File: src/rtl/pipeline_pkg.sv
// Shared pipeline definitions: per-stage payload layouts, widths, NOP encodings
// and the interstage buffer state encoding.
package pipeline_pkg;

   localparam int unsigned XLEN              = 32;
   localparam int unsigned REG_ADDR_WIDTH    = 5;
   localparam int unsigned ALU_OP_WIDTH      = 4;
   localparam int unsigned STALL_COUNT_WIDTH = 32;
   localparam int unsigned FLUSH_COUNT_WIDTH = 16;

   typedef struct packed {
      logic [XLEN-1:0] pc;
      logic [XLEN-1:0] instr;
   } if_id_t;

   typedef struct packed {
      logic [XLEN-1:0]           pc;
      logic [XLEN-1:0]           rs1_val;
      logic [XLEN-1:0]           rs2_val;
      logic [XLEN-1:0]           imm;
      logic [REG_ADDR_WIDTH-1:0] rd;
      logic [ALU_OP_WIDTH-1:0]   alu_op;
      logic                      mem_read;
      logic                      mem_write;
      logic                      reg_write;
   } id_ex_t;

   typedef struct packed {
      logic [XLEN-1:0]           alu_result;
      logic [XLEN-1:0]           store_data;
      logic [REG_ADDR_WIDTH-1:0] rd;
      logic                      mem_read;
      logic                      mem_write;
      logic                      reg_write;
   } ex_mem_t;

   typedef struct packed {
      logic [XLEN-1:0]           wb_data;
      logic [REG_ADDR_WIDTH-1:0] rd;
      logic                      reg_write;
   } mem_wb_t;

   localparam int unsigned IF_ID_WIDTH  = $bits(if_id_t);
   localparam int unsigned ID_EX_WIDTH  = $bits(id_ex_t);
   localparam int unsigned EX_MEM_WIDTH = $bits(ex_mem_t);
   localparam int unsigned MEM_WB_WIDTH = $bits(mem_wb_t);

   // IF/ID bubble carries "addi x0, x0, 0"; later stages are bubbles when no write/mem op is set.
   localparam logic [XLEN-1:0] NOP_INSTR = 32'h0000_0013;
   localparam if_id_t  IF_ID_NOP  = '{pc: '0, instr: NOP_INSTR};
   localparam id_ex_t  ID_EX_NOP  = '0;
   localparam ex_mem_t EX_MEM_NOP = '0;
   localparam mem_wb_t MEM_WB_NOP = '0;

   // Encoded as {skid_valid, main_valid}; 2'b10 is unreachable.
   typedef enum logic [1:0] {
      BUF_EMPTY = 2'b00,
      BUF_ONE   = 2'b01,
      BUF_TWO   = 2'b11
   } buf_state_t;

endpackage

File: src/rtl/saturating_counter.sv
// Event counter that sticks at all-ones instead of wrapping.
module saturating_counter #(
   parameter int unsigned WIDTH = 32
) (
   input  logic             clock,
   input  logic             reset,
   input  logic             en,
   output logic [WIDTH-1:0] count
);

   always_ff @(posedge clock or posedge reset) begin
      if (reset) begin
         count <= '0;
      end else if (en && (count != '1)) begin
         count <= count + WIDTH'(1);
      end
   end

endmodule

File: src/rtl/interstage_skid_buffer.sv
// Two-entry skid pipeline register with valid/ready handshake and synchronous flush.
// Define INTERSTAGE_BUFFER_STATS_EN to add stall_count/flush_count outputs.
module interstage_skid_buffer
   import pipeline_pkg::*;
#(
   parameter int unsigned            DATA_WIDTH = 64,
   parameter logic [DATA_WIDTH-1:0]  RESET_DATA = '0
) (
   input  logic                         clock,
   input  logic                         reset,
   input  logic                         flush,
   input  logic                         in_valid,
   output logic                         in_ready,
   input  logic [DATA_WIDTH-1:0]        in_data,
   output logic                         out_valid,
   input  logic                         out_ready,
   output logic [DATA_WIDTH-1:0]        out_data
`ifdef INTERSTAGE_BUFFER_STATS_EN
   ,
   output logic [STALL_COUNT_WIDTH-1:0] stall_count,
   output logic [FLUSH_COUNT_WIDTH-1:0] flush_count
`endif
);

   buf_state_t            state_q, state_nxt;
   logic [DATA_WIDTH-1:0] main_q, main_nxt;
   logic [DATA_WIDTH-1:0] skid_q, skid_nxt;
   logic                  in_ready_q;
   logic                  in_xfer_c;
   logic                  out_xfer_c;

   assign in_xfer_c  = in_valid && in_ready_q;
   assign out_xfer_c = state_q[0] && out_ready;

   // State and data registers; in_ready is precomputed from the next state.
   always_ff @(posedge clock or posedge reset) begin
      if (reset) begin
         state_q    <= BUF_EMPTY;
         main_q     <= RESET_DATA;
         skid_q     <= RESET_DATA;
         in_ready_q <= 1'b1;
      end else begin
         state_q    <= state_nxt;
         main_q     <= main_nxt;
         skid_q     <= skid_nxt;
         in_ready_q <= (state_nxt != BUF_TWO);
      end
   end

   // Next-state and data steering; flush wins over any concurrent transfer.
   always_comb begin
      state_nxt = state_q;
      main_nxt  = main_q;
      skid_nxt  = skid_q;
      if (flush) begin
         state_nxt = BUF_EMPTY;
         main_nxt  = RESET_DATA;
         skid_nxt  = RESET_DATA;
      end else begin
         case (state_q)
            BUF_EMPTY: begin
               if (in_xfer_c) begin
                  main_nxt  = in_data;
                  state_nxt = BUF_ONE;
               end
            end
            BUF_ONE: begin
               if (in_xfer_c && out_xfer_c) begin
                  main_nxt = in_data;
               end else if (out_xfer_c) begin
                  state_nxt = BUF_EMPTY;
               end else if (in_xfer_c) begin
                  skid_nxt  = in_data;
                  state_nxt = BUF_TWO;
               end
            end
            BUF_TWO: begin
               if (out_xfer_c) begin
                  main_nxt  = skid_q;
                  state_nxt = BUF_ONE;
               end
            end
            default: begin
               state_nxt = BUF_EMPTY;
            end
         endcase
      end
   end

   assign in_ready  = in_ready_q;
   assign out_valid = state_q[0];
   assign out_data  = main_q;

`ifdef INTERSTAGE_BUFFER_STATS_EN
   logic stall_evt_c;
   logic flush_evt_c;

   assign stall_evt_c = state_q[0] && !out_ready;
   assign flush_evt_c = flush && state_q[0];

   saturating_counter #(
      .WIDTH (STALL_COUNT_WIDTH)
   ) u_stall_count (
      .clock (clock),
      .reset (reset),
      .en    (stall_evt_c),
      .count (stall_count)
   );

   saturating_counter #(
      .WIDTH (FLUSH_COUNT_WIDTH)
   ) u_flush_count (
      .clock (clock),
      .reset (reset),
      .en    (flush_evt_c),
      .count (flush_count)
   );
`endif

endmodule

File: config.mk
export PLATFORM = ihp-sg13g2
export DESIGN_NAME = interstage_skid_buffer
export DESIGN_NICKNAME = d
export VERILOG_FILES = /design/src/rtl/pipeline_pkg.sv /design/src/rtl/saturating_counter.sv /design/src/rtl/interstage_skid_buffer.sv
export SDC_FILE = /design/constraint.sdc
export NUM_CORES = 1
export LEC_CHECK = 0
export ABC_CLOCK_PERIOD_IN_PS = 3600
export BUFFER_PORTS_ARGS = -buffer_cell sg13g2_buf_2
export CORE_ASPECT_RATIO = 1.1
export CORE_UTILIZATION = 56
export DETAILED_ROUTE_END_ITERATION = 6
export GPL_ROUTABILITY_DRIVEN = 0
export HOLD_SLACK_MARGIN = 0.02
export PLACE_DENSITY = 0.84
export SLEW_MARGIN = 25
export SYNTH_ARGS = -nofsm -noshare
export SYNTH_HDL_FRONTEND = slang
export SYNTH_HIERARCHICAL = 1
export SYNTH_SLANG_ARGS = --single-unit
export TNS_END_PERCENT = 10
File: constraint.sdc
create_clock -name clock -period 3.6 [get_ports clock]
set_clock_uncertainty 0.15 [all_clocks]
set_input_delay 0.72 -clock clock [delete_from_list [all_inputs] [get_ports clock]]
set_output_delay 0.72 -clock clock [all_outputs]
set_load 0.01 [all_outputs]
======== Word-level counts from Yosys, hierarchy flattened ========
Index checks and enable logic that the tools add are counted.
storage, ports and cells
  bits in registers ....................... 131
  bits of input ports ..................... 69
operators by class
  equal/unequal tests ..................... 8
  mux-type cells .......................... 16
  reduce and logical (&&, ||, !) cells .... 9
operators with widths
  kind                  number
  $mux W64              8
  $pmux W64 S3          1
  $mux W2               6
  $ne A3 B3 Y1 const B  3
  $reduce_and A4 Y1     2
  $ne A2 B2 Y1 const B  3
  $pmux W2 S3           1
  $reduce_bool A2 Y1    2
  $reduce_bool A4 Y1    1
  $logic_and A1 B1 Y1   3
  $eq A2 B1 Y1 const B  1
  $eq A2 B2 Y1 const B  1
  $logic_not A2 Y1      1

======== Depth between registers and ports, before layout ========
Gate-level depths: netlist (run 1).
  depth in word-level cells ............... 7
  gate-level depth with buffers ........... 6
  depth with buffers taken out ............ 4

======== Worst setup path before layout (run 1) ========
Ideal clock, no wire load.
  path kind ............................... input-to-reg
  from .................................... in in_valid
  to ...................................... reg main_q[0], in the netlist out_data[0]
  library setup time ...................... 0.122 ns
  arrival ................................. 1.381 ns
  setup slack ............................. 1.947 ns
  stages on the path ...................... 6
  buffers on the path ..................... 2
  cells stage by stage .................... nor2b_2 nor2_2 o21ai_1 buf_8 buf_16 mux2_1
between the ends
  cells in the longest elaborated chain, start to end .. 4
ends and longest elaborated chain
  element                                 line                          RTL
  start, declared                         interstage_skid_buffer.sv:12  input logic in_valid,
  $logic_and A1 B1 Y1 (*)                 interstage_skid_buffer.sv:32  assign in_xfer_c = in_valid && in_ready_q;
  $logic_and A1 B1 Y1                     interstage_skid_buffer.sv:68  if (in_xfer_c && out_xfer_c) begin
  $ne A3 B3 Y1 (no source line)           --
  $reduce_and A4 Y1 (no source line) (*)  --
  end signal, assigned                    interstage_skid_buffer.sv:44  main_q <= main_nxt;
  end, declared                           interstage_skid_buffer.sv:26  logic [DATA_WIDTH-1:0] main_q, main_nxt;
Every way passes the cells marked *; elsewhere a longest branch is shown, timed or not.
A chain may end at the register's enable or synchronous reset.

======== Worst setup path in the final report (run 1) ========
  from .................................... in in_valid
  to ...................................... reg main_q[11], in the netlist out_data[11]
Same word-level chain as after synthesis.

==> impl_metrics.py, run 1 <==
metrics = {
    "finish": {
        "flow.area_growth_from_synthesis_pct": 22.7,
        "antennaDiodeCount": 0,
        "utilization_pct": 70.5,
        "final_net_count": 941,
        "final_layout_size_suffix_gt1_share_pct": 21.9,
        "fillers": 908,
    },
    "sta": {
        "slew-limit-headroom_pct": 82.5,
        "fin_worst_hold_slack_ns": 0.148,
        "maxClockFrequency_ghz": 0.494,
        "grt_setup_unrepaired": "no",
        "totalNegativeSetupSlack_ns": 0,
        "count_of_endpoints_failing_hold_in_the_final_timing_report": 0,
        "tightestPinTransition_ns": 0.439,
        "pins_over_their_fanout_limit": 1,
        "report.final.slew_viol_count": 0,
        "finalSetupViolations": 0,
        "period_needed_ns": 2.02,
        "setup_slack_ns": 1.58,
        "layout_worst_path_cycle_share_pct": 56.2,
    },
    "setup_path": {
        "critPathCaptureType": "register",
        "reg2reg_to": "out_data[11]$_DFFE_PP0P_",
        "crit_type": "input port to register",
        "timing.critical_path.mode_cell": "sg13g2_buf_1",
        "cp_slowest_cell": "sg13g2_o21ai_1",
        "cp.required_ns": 3.69,
        "timing.reg2reg.worst_path_depth": 6,
        "worstPathArrival_ns": 2.12,
        "timing.critical_path.from_type": "input port",
        "critical-path-max-stage-delay_ns": 0.37,
        "worstReg2RegStart": "state_q[1]$_DFF_PP0_",
        "critical_path_buf_inv_count": 3,
        "setup.reg_to_reg.worst_slack_ns": 1.77,
        "cp_top_family": "buffers and inverters",
        "worstPathCellList": "buf_2, nor2b_2, nor2_2, o21ai_1, buf_1, buf_1, mux2_1",
        "worstSetupPathDepth": 7,
        "critical_path_peak_fanout": 8,
        "critical_path.endpoint": "out_data[11]$_DFFE_PP0P_",
        "worstSetupStartpoint": "in_valid",
    },
    "routing": {
        "drt_iter0_markers": 346,
        "viasPerCell": 5.89,
        "route.detailed.drc": 0,
        "firstDrtPassIters": 4,
        "vias": 5145,
        "wl_per_cell_um": 25.9,
        "postRouteWirelength_um": 22600,
        "ant_nets": 0,
    },
    "run_status": {
        "status": "finished with violations",
        "violations_in_the_final_reports": "fanout limit",
    },
    "power_and_ir_drop": {
        "seqPwrFrac_pct": 50.0,
        "power_density_nw_per_um2": 296,
        "power.share.switching_pct": 16.4,
        "p_clk_share_pct": 44.0,
        "cell_internal_pwr_mw": 3.51,
        "switching_power_uw": 686,
        "power.leakage_nw": 476,
        "combPwrFrac_pct": 6.0,
        "vdd_drop_max_v": 0.00473,
    },
    "clock_tree": {
        "cts-buffers-inserted": 49,
        "clkLatencyLatePin_ns": 0.37,
        "clock_pin_transition_on_the_worst_setup_and_hold_timing_paths_ns": 0.02,
        "cts.path.max_buffers": 3,
        "cts_hold_repair.buffers": 0,
        "number_of_instances_resized_during_post_cts_repair": 0,
        "clk_root_buffer_cell": "sg13g2_buf_8",
        "cts-htree-levels": 5,
        "cts_setup_buffers": 0,
        "tritoncts": "built",
        "tritoncts_sinks": 131,
    },
    "synthesis": {
        "synth_area_leader_cell": "sg13g2_dfrbpq_1",
        "library_cell_with_the_highest_instance_count_after_synthesis": "sg13g2_nand2_1",
        "yosysUniqueCellTypes": 21,
        "synthCells": 647,
        "syn_area_sq_um": 11500,
        "synthFlopType": "sg13g2_dfrbpq_1",
        "synth.top_cells.by_count": "sg13g2_nand2_1, sg13g2_dfrbpq_1, sg13g2_a21oi_1, sg13g2_mux2_1, sg13g2_buf_1",
        "postSynthAreaPerCell_sq_um": 17.8,
        "netlist_top_cells_area": "sg13g2_dfrbpq_1, sg13g2_nand2_1, sg13g2_a21oi_1, sg13g2_mux2_1, sg13g2_buf_16",
        "yosysSeqAreaShare_pct": 55.6,
        "ys_ff_latch": 131,
        "synth_top_area_share_pct": 55.6,
        "post_synthesis_net_count": 716,
        "yosys_warnings": 3,
    },
    "floorplan": {
        "chipWidth_um": 172,
        "core_area_sq_um": 20100,
        "ios": 135,
        "core.rowCount": 39,
        "starting_density_of_the_core_pct": 57.4,
        "dieHeight_um": 186,
        "design.die.area_sq_um": 31900,
        "taps": 0,
    },
    "placed_design": {
        "pre_cts_ws_ns": 1.20,
        "count_of_port_buffers_added_during_placement": 134,
        "dpl.hpwl_um": 17400,
    },
    "grt": {
        "final_global_route_overflow_total": 0,
        "grt_start_max_net_pins": 17,
        "wire_length_of_the_first_global_routing_pass_um": 35700,
        "number_of_antenna_violations_at_the_first_check_in_global_routing": 0,
        "grt_use_total_pct": 9.66,
        "first_global_vias": 5492,
    },
    "min_path": {
        "worst_hold_check_path_type": "register to register",
    },
    "job": {
        "cap_violations": 0,
    },
}
==> kinds of logic (layout without fill, tap and decap cells) <==
group / Yosys count / count (layout) / share of synthesized area (%)
muxes: 64 / 64 / 10.1
AOI/OAI and AO/OA: 131 / 131 / 10.3
and+or+nand+nor: 266 / 266 / 17.1
DFF: 131 / 131 / 55.6
buffers and inverters: 55 / 281 / 6.89
==> cell usage in the layout (no fill, tap or decap), drive strengths merged <==
cell,instances
and2,1
a22oi,1
nor3,1
nor2b,1
buf,273
nand2b,1
a21oi,128
nand2,258
nor2,2
nor4,1
mux2,64
dfrbpq,131
o21ai,2
inv,8
nand3b,1
==> how the worst min path moves through the flow <==
stage / slack [ns] / start / cells after the start / to
4_1_cts: 0.15 / skid_q[2]$_DFFE_PP0P_ / 2 / skid_q[2]$_DFFE_PP0P_
6_report: 0.15 / skid_q[10]$_DFFE_PP0P_ / 2 / skid_q[10]$_DFFE_PP0P_
2_1_floorplan: 0.13 / skid_q[23]$_DFFE_PP0P_ / 2 / skid_q[23]$_DFFE_PP0P_
5_1_grt: 0.16 / skid_q[6]$_DFFE_PP0P_ / 2 / skid_q[6]$_DFFE_PP0P_
3_3_place_gp: 0.13 / skid_q[58]$_DFFE_PP0P_ / 2 / skid_q[58]$_DFFE_PP0P_
3_5_place_dp: 0.14 / skid_q[2]$_DFFE_PP0P_ / 2 / skid_q[2]$_DFFE_PP0P_
==> power by group through the flow <==
stage / clock network, mW / logic, mW / registers (mW)
5_1_grt: 1.93 / 0.277 / 2.10
4_1_cts: 1.86 / 0.256 / 2.10
6_report: 1.84 / 0.253 / 2.10
3_5_place_dp: 0 / 0.254 / 2.11
3_3_place_gp: 0 / 0.247 / 2.11
2_1_floorplan: 0 / 0.148 / 2.13
==> worst min-delay path, cell delays in order (launching register included) <==
cell and delay (ns):
sg13g2_dfrbpq_1 0.17, sg13g2_nand2_1 0.03, sg13g2_a21oi_1 0.05
==> per-layer routing <==
metal | up-vias | wire length (um) | track usage, %
Metal5 | - | 14 | 0
Metal4 | 2 | 558 | 0.0566
Metal3 | 126 | 9730 | 15.0
Metal2 | 2331 | 12300 | 24.6
Metal1 | 2686 | - | -
==> metrics by stage <==
| stage | total power, mW | cells | area [sq um] |
|---|---|---|---|
| final | 4.19 | 873 | 14200 |
| after detailed placement | 2.36 | 821 | 12600 |
| after global placement | 2.36 | 821 | 12600 |
| after global routing | 4.31 | 873 | 14200 |
| after CTS | 4.21 | 873 | 14200 |
| after floorplan | 2.28 | 647 | 11500 |
==> layout make-up <==
cell class	count	area, sq um	area share, %
inverter	5	27.2	0.192
sequential	131	6420	45.3
clock inverter	3	16.3	0.115
clock buffer	49	1500	10.6
timing repair buffer	224	1870	13.2
multi-input combinational	461	4330	30.6
==> registers in the layout (all words and copies together) (netlist names) <==
register	count
in_ready	1
out_data	64
skid_q	64
state_q	2
No activity file was read; power rests on OpenSTA's default activity.
==> run 2: changes to the inputs <==
- ABC_CLOCK_PERIOD_IN_PS: 3600 -> 1780
- CORE_UTILIZATION: 56 -> 50
- PLACE_DENSITY: 0.84 -> 0.79
- clock period: 3.6 -> 1.78 ns (I/O delays scaled with it)
==> impl_metrics.py, run 2 (synthesis gave the netlist of run 1 again) <==
metrics = {
    "clock_tree": {
        "cts-buffers-inserted": 49,
        "tritoncts": "built",
        "clkLatencyLatePin_ns": 0.36,
        "cts.path.max_buffers": 3,
        "clock_pin_transition_on_the_worst_setup_and_hold_timing_paths_ns": 0.02,
        "cts-htree-levels": 5,
        "clk_root_buffer_cell": "sg13g2_buf_8",
        "tritoncts_sinks": 131,
        "cts_setup_buffers": 0,
    },
    "sta": {
        "maxClockFrequency_ghz": 0.691,
        "setup_slack_ns": 0.332,
        "grt_setup_unrepaired": "no",
        "count_of_endpoints_failing_hold_in_the_final_timing_report": 0,
        "finalSetupViolations": 0,
        "period_needed_ns": 1.45,
        "report.final.slew_viol_count": 0,
        "pins_over_their_fanout_limit": 1,
        "slew-limit-headroom_pct": 88.2,
        "layout_worst_path_cycle_share_pct": 81.3,
        "tightestPinTransition_ns": 0.296,
        "totalNegativeSetupSlack_ns": 0,
    },
    "finish": {
        "fillers": 1036,
        "antennaDiodeCount": 0,
        "final_layout_size_suffix_gt1_share_pct": 23.4,
        "layout.cells.most_common": "sg13g2_nand2_1",
        "final_net_count": 979,
        "final_cell_mix": "sg13g2_nand2_1, sg13g2_buf_2, sg13g2_dfrbpq_1, sg13g2_a21oi_1, sg13g2_buf_1",
        "flow.area_growth_from_synthesis_pct": 28.4,
    },
    "power_and_ir_drop": {
        "vdd_drop_max_v": 0.00973,
        "power_density_nw_per_um2": 577,
        "power.leakage_nw": 594,
        "finalPower_mw": 8.54,
    },
    "routing": {
        "postRouteWirelength_um": 24100,
        "firstDrtPassIters": 4,
        "viasPerCell": 5.95,
        "wl_per_cell_um": 26.4,
        "ant_nets": 0,
        "drt_iter0_markers": 303,
        "route.detailed.drc": 0,
        "vias": 5425,
    },
    "grt": {
        "grt_busiest_layer": "Metal2",
        "final_global_route_overflow_total": 0,
        "grt_start_max_net_pins": 17,
        "globalRoutemetal4Util_pct": 0.116,
        "number_of_antenna_violations_at_the_first_check_in_global_routing": 0,
        "first_global_vias": 5499,
        "grt_use_total_pct": 9.31,
        "grtUsagemetal2_pct": 24.6,
        "wire_length_of_the_first_global_routing_pass_um": 37600,
        "grt_use_metal3_pct": 13.7,
    },
    "job": {
        "cap_violations": 0,
    },
    "setup_path": {
        "timing.critical_path.mode_cell": "sg13g2_o21ai_1",
        "cp_slowest_cell": "sg13g2_buf_1",
        "crit_type": "register to register",
        "worstPathCellList": "inv_1, o21ai_1, o21ai_1, buf_2, buf_1, mux2_1",
        "critPathCaptureType": "register",
        "critical_path_peak_fanout": 8,
        "worstPathArrival_ns": 1.53,
        "critical-path-max-stage-delay_ns": 0.24,
        "cp.required_ns": 1.86,
        "timing.critical_path.from_type": "register",
    },
    "floorplan": {
        "taps": 0,
        "chipWidth_um": 180,
        "dieHeight_um": 194,
        "design.die.area_sq_um": 35000,
        "core_area_sq_um": 22400,
        "ios": 135,
        "core.rowCount": 41,
        "starting_density_of_the_core_pct": 51.5,
    },
    "placed_design": {
        "dpl.hpwl_um": 17900,
        "pre_cts_ws_ns": 0.117,
        "count_of_port_buffers_added_during_placement": 134,
    },
    "run_status": {
        "violations_in_the_final_reports": "fanout limit",
        "status": "finished with violations",
    },
    "min_path": {
        "worst_hold_check_path_type": "input port to register",
    },
}
run 2: cell count changes in the layout (fill, tap and decap cells not counted):
cell                  previous run  this run
sg13g2_dlygate4sd3_1             0        29
sg13g2_buf_2                   134       149
sg13g2_buf_1                    90        78
sg13g2_buf_8                    33        37
sg13g2_buf_4                     0         2
sg13g2_inv_1                     8         7
sg13g2_inv_4                     0         1
run 2: metal layers:
metal,vias to the layer above,wire (um)
Metal3,132,10100
Metal4,4,705
Metal2,2523,13300
Metal5,-,21
Metal1,2766,-
run 2: worst max-delay path, delay by kind of cell, from the launching register on:
kind	cells	cell delay (ns)
compound gates	2	0.21
buf+inv	3	0.53
flops	1	0.22
mux	1	0.21
run 2: report_power, final:
part / internal [mW] / switching (mW) / total [mW]
clock network: 2.66 / 1.08 / 3.74
registers: 4.18 / 0.0577 / 4.24
logic: 0.290 / 0.276 / 0.566
run 2: timing repair:
action                    4_1_cts  5_1_grt
resized for setup               0        0
hold buffers                   27        2
hold endpoints to repair       27        2
run 2: cell type report:
class / count / area (sq um) / area share (%)
repair buffers: 262 / 2510 / 17.0
flip-flops and latches: 131 / 6420 / 43.3
clock inverters: 3 / 16.3 / 0.110
inverters: 5 / 32.7 / 0.220
clock buffers: 49 / 1500 / 10.2
multi-input cells: 461 / 4330 / 29.2
run 2: worst paths after layout:
path	cells after the start	startpoint	slack [ns]	end
max in group asynchronous	4	reset	0.95	skid_q[51]$_DFFE_PP0P_
min in group asynchronous	3	reset	0.21	out_data[21]$_DFFE_PP0P_
min	3	in_data[23]	0.04	skid_q[23]$_DFFE_PP0P_
max reg2reg	6	state_q[1]$_DFF_PP0_	0.33	out_data[4]$_DFFE_PP0P_
max	6	state_q[1]$_DFF_PP0_	0.33	out_data[4]$_DFFE_PP0P_
min reg2reg	2	skid_q[33]$_DFFE_PP0P_	0.14	skid_q[33]$_DFFE_PP0P_
run 2: metrics by stage:
step                      util (%)  hold WS [ns]  instance area, sq um  instances
after floorplan                  -         0.125                 11500        647
after global placement        57.2         0.135                 12800        829
after detailed placement      57.3         0.140                 12800        830
after CTS                     66.0        0.0202                 14800        909
after global routing          66.2        0.0225                 14800        911
final                         66.2        0.0367                 14800        911
==> run 3: changes to the inputs <==
- ABC_AREA: not set -> 1
- ABC_CLOCK_PERIOD_IN_PS: 1780 -> 1300
- CORE_UTILIZATION: 50 -> 52
- PLACE_DENSITY: 0.79 -> 0.8
- clock period: 1.78 -> 1.3 ns (I/O delays scaled with it)
==> impl_metrics.py, run 3 <==
metrics = {
    "setup_path": {
        "worstPathCellList": "buf_2, dlygate4sd3_1, nor2b_2, inv_2, nand2_2, buf_2, buf_2, nand3_1, nand2_1",
        "worstReg2RegStart": "state_q[0]$_DFF_PP0_",
        "timing.critical_path.from_type": "input port",
        "cp.required_ns": 1.39,
        "critical-path-max-stage-delay_ns": 0.38,
        "timing.reg2reg.worst_path_depth": 8,
        "worstPathArrival_ns": 1.38,
        "crit_type": "input port to register",
        "setup.reg_to_reg.worst_slack_ns": 0.05,
        "critPathCaptureType": "register",
        "reg2reg_to": "out_data[59]$_DFFE_PP0P_",
        "critical_path_peak_fanout": 8,
        "timing.critical_path.mode_cell": "sg13g2_buf_2",
        "cp_slowest_cell": "sg13g2_dlygate4sd3_1",
    },
    "clock_tree": {
        "cts-htree-levels": 5,
        "cts-buffers-inserted": 49,
        "cts.path.max_buffers": 3,
        "clock_pin_transition_on_the_worst_setup_and_hold_timing_paths_ns": 0.03,
        "clk_root_buffer_cell": "sg13g2_buf_8",
        "clkLatencyLatePin_ns": 0.37,
        "cts_setup_buffers": 0,
        "tritoncts_sinks": 131,
        "tritoncts": "built",
    },
    "finish": {
        "design_area_sq_um": 17800,
        "utilization_pct": 70.3,
        "finalNonFillerCells": 1225,
        "layout.cells.most_common": "sg13g2_nand2_1",
        "final_net_count": 1293,
        "antennaDiodeCount": 0,
        "final_layout_size_suffix_gt1_share_pct": 28.0,
        "flow.area_growth_from_synthesis_pct": 33.0,
        "fillers": 1120,
        "final_cell_mix": "sg13g2_nand2_1, sg13g2_buf_2, sg13g2_nand3_1, sg13g2_dfrbpq_1, sg13g2_nor2_1",
    },
    "synthesis": {
        "yosys_warnings": 3,
        "synth_area_leader_cell": "sg13g2_dfrbpq_1",
        "synthFlopType": "sg13g2_dfrbpq_1",
        "synth.top_cells.by_count": "sg13g2_nand2_1, sg13g2_nand3_1, sg13g2_dfrbpq_1, sg13g2_nor2_1, sg13g2_nand4_1",
        "post_synthesis_net_count": 965,
        "postSynthAreaPerCell_sq_um": 14.9,
        "synthCells": 896,
        "library_cell_with_the_highest_instance_count_after_synthesis": "sg13g2_nand2_1",
        "yosysUniqueCellTypes": 19,
        "ys_ff_latch": 131,
        "syn_area_sq_um": 13400,
        "yosysSeqAreaShare_pct": 48.0,
        "netlist_top_cells_area": "sg13g2_dfrbpq_1, sg13g2_nand2_1, sg13g2_nand3_1, sg13g2_nor2_1, sg13g2_nand4_1",
        "synth_top_area_share_pct": 48.0,
    },
    "power_and_ir_drop": {
        "power.leakage_nw": 633,
        "vdd_drop_max_v": 0.0280,
        "power_density_nw_per_um2": 680,
        "finalPower_mw": 12.1,
    },
    "grt": {
        "grt_start_max_net_pins": 17,
        "wire_length_of_the_first_global_routing_pass_um": 47700,
        "final_global_route_overflow_total": 0,
        "grt_use_total_pct": 10.7,
        "first_global_vias": 7093,
        "number_of_antenna_violations_at_the_first_check_in_global_routing": 0,
    },
    "sta": {
        "period_needed_ns": 1.28,
        "fin_worst_hold_slack_ns": 0.0938,
        "totalNegativeSetupSlack_ns": 0,
        "setup_slack_ns": 0.0169,
        "layout_worst_path_cycle_share_pct": 98.7,
        "finalSetupViolations": 0,
        "slew-limit-headroom_pct": 92.2,
        "maxClockFrequency_ghz": 0.779,
        "pins_over_their_fanout_limit": 1,
        "grt_setup_unrepaired": "yes",
        "count_of_endpoints_failing_hold_in_the_final_timing_report": 0,
        "tightestPinTransition_ns": 0.196,
        "report.final.slew_viol_count": 0,
    },
    "placed_design": {
        "placed_cells": 1105,
        "dpl.hpwl_um": 20900,
        "place_area_sq_um": 15100,
        "count_of_port_buffers_added_during_placement": 134,
        "pre_cts_ws_ns": -0.0591,
    },
    "run_status": {
        "status": "finished with violations",
        "violations_in_the_final_reports": "fanout limit",
    },
    "routing": {
        "wl_per_cell_um": 24.9,
        "viasPerCell": 5.82,
        "wl_metal2_um": 17000,
        "firstDrtPassIters": 5,
        "postRouteWirelength_um": 30500,
        "ant_nets": 0,
        "vias": 7124,
        "metal4WireLength_um": 1760,
        "drt_iter0_markers": 490,
        "routed-wl-metal3_um": 11700,
        "route.detailed.drc": 0,
    },
    "floorplan": {
        "core.rowCount": 44,
        "core_area_sq_um": 25300,
        "chipWidth_um": 188,
        "ios": 135,
        "starting_density_of_the_core_pct": 52.8,
        "dieHeight_um": 203,
        "design.die.area_sq_um": 38200,
        "taps": 0,
    },
    "min_path": {
        "worst_hold_path_ep": "skid_q[46]$_DFFE_PP0P_",
        "start_point_of_the_worst_min_delay_path": "flush",
        "min_delay_path_depth": 5,
        "worst_hold_check_path_type": "input port to register",
    },
    "job": {
        "cap_violations": 0,
    },
}
## run 3: changes by cell type in the layout (fill, tap and decap cells not counted), moves of 61 or more
cell            change
sg13g2_nand2_1     -61
sg13g2_nor2_1     +128
sg13g2_nand4_1     +64
sg13g2_nand3_1    +156
sg13g2_nand2_2     +63
sg13g2_a21oi_1    -127
## run 3: cell families (layout without fill, tap and decap cells)
| group | count (synthesis) | after routing | synth area share, % |
|---|---|---|---|
| and+or+nand+nor | 650 | 650 | 41.5 |
| DFF | 131 | 131 | 48.0 |
| buffers and inverters | 114 | 443 | 10.4 |
| AOI/OAI and AO/OA | 1 | 1 | 0.0679 |
## run 3: repair_timing
item | CTS | global route
resized for setup | 2 | 19
endpoints found under the hold margin | 90 | 0
endpoints found under the setup margin | 2 | 42
pin swaps | 0 | 2
hold buffers | 68 | 0
## run 3: area by class of cell
| class | instances | area (sq um) | share of cell area (%) |
|---|---|---|---|
| inverter | 34 | 200 | 1.12 |
| clock inverter | 3 | 16.3 | 0.0918 |
| sequential | 131 | 6420 | 36.1 |
| clock buffer | 49 | 1500 | 8.46 |
| timing repair buffer | 357 | 4080 | 23.0 |
| multi-input combinational | 651 | 5560 | 31.3 |
## run 3: worst max-delay path by stage
stage,startpoint,to,depth (start not counted)
after global routing,out_ready,out_data[23]$_DFFE_PP0P_,9
after global placement,flush,out_data[24]$_DFFE_PP0P_,7
after CTS,out_ready,out_data[25]$_DFFE_PP0P_,9
after floorplan,reset,in_ready$_DFF_PP1_,1
final,out_ready,out_data[50]$_DFFE_PP0P_,9
after detailed placement,flush,out_data[25]$_DFFE_PP0P_,7
## run 3: routing by layer
metal / GRT usage, % / part of all wire, % / vias to the layer above
Metal5: 0 / 0 / -
Metal4: 0.688 / 5.8 / 0
Metal3: 14.4 / 38 / 260
Metal2: 29.6 / 56 / 3191
Metal1: - / - / 3673
## run 3: where the power goes
part,internal [mW],total (mW),switching [mW]
logic,0.548,1.13,0.580
registers,5.72,5.80,0.0790
clock network,3.65,5.16,1.51
## run 3: critical path, delay by kind of cell
family | cells | cell delay (ns)
simple gates | 4 | 0.33
buf+inv | 5 | 0.78
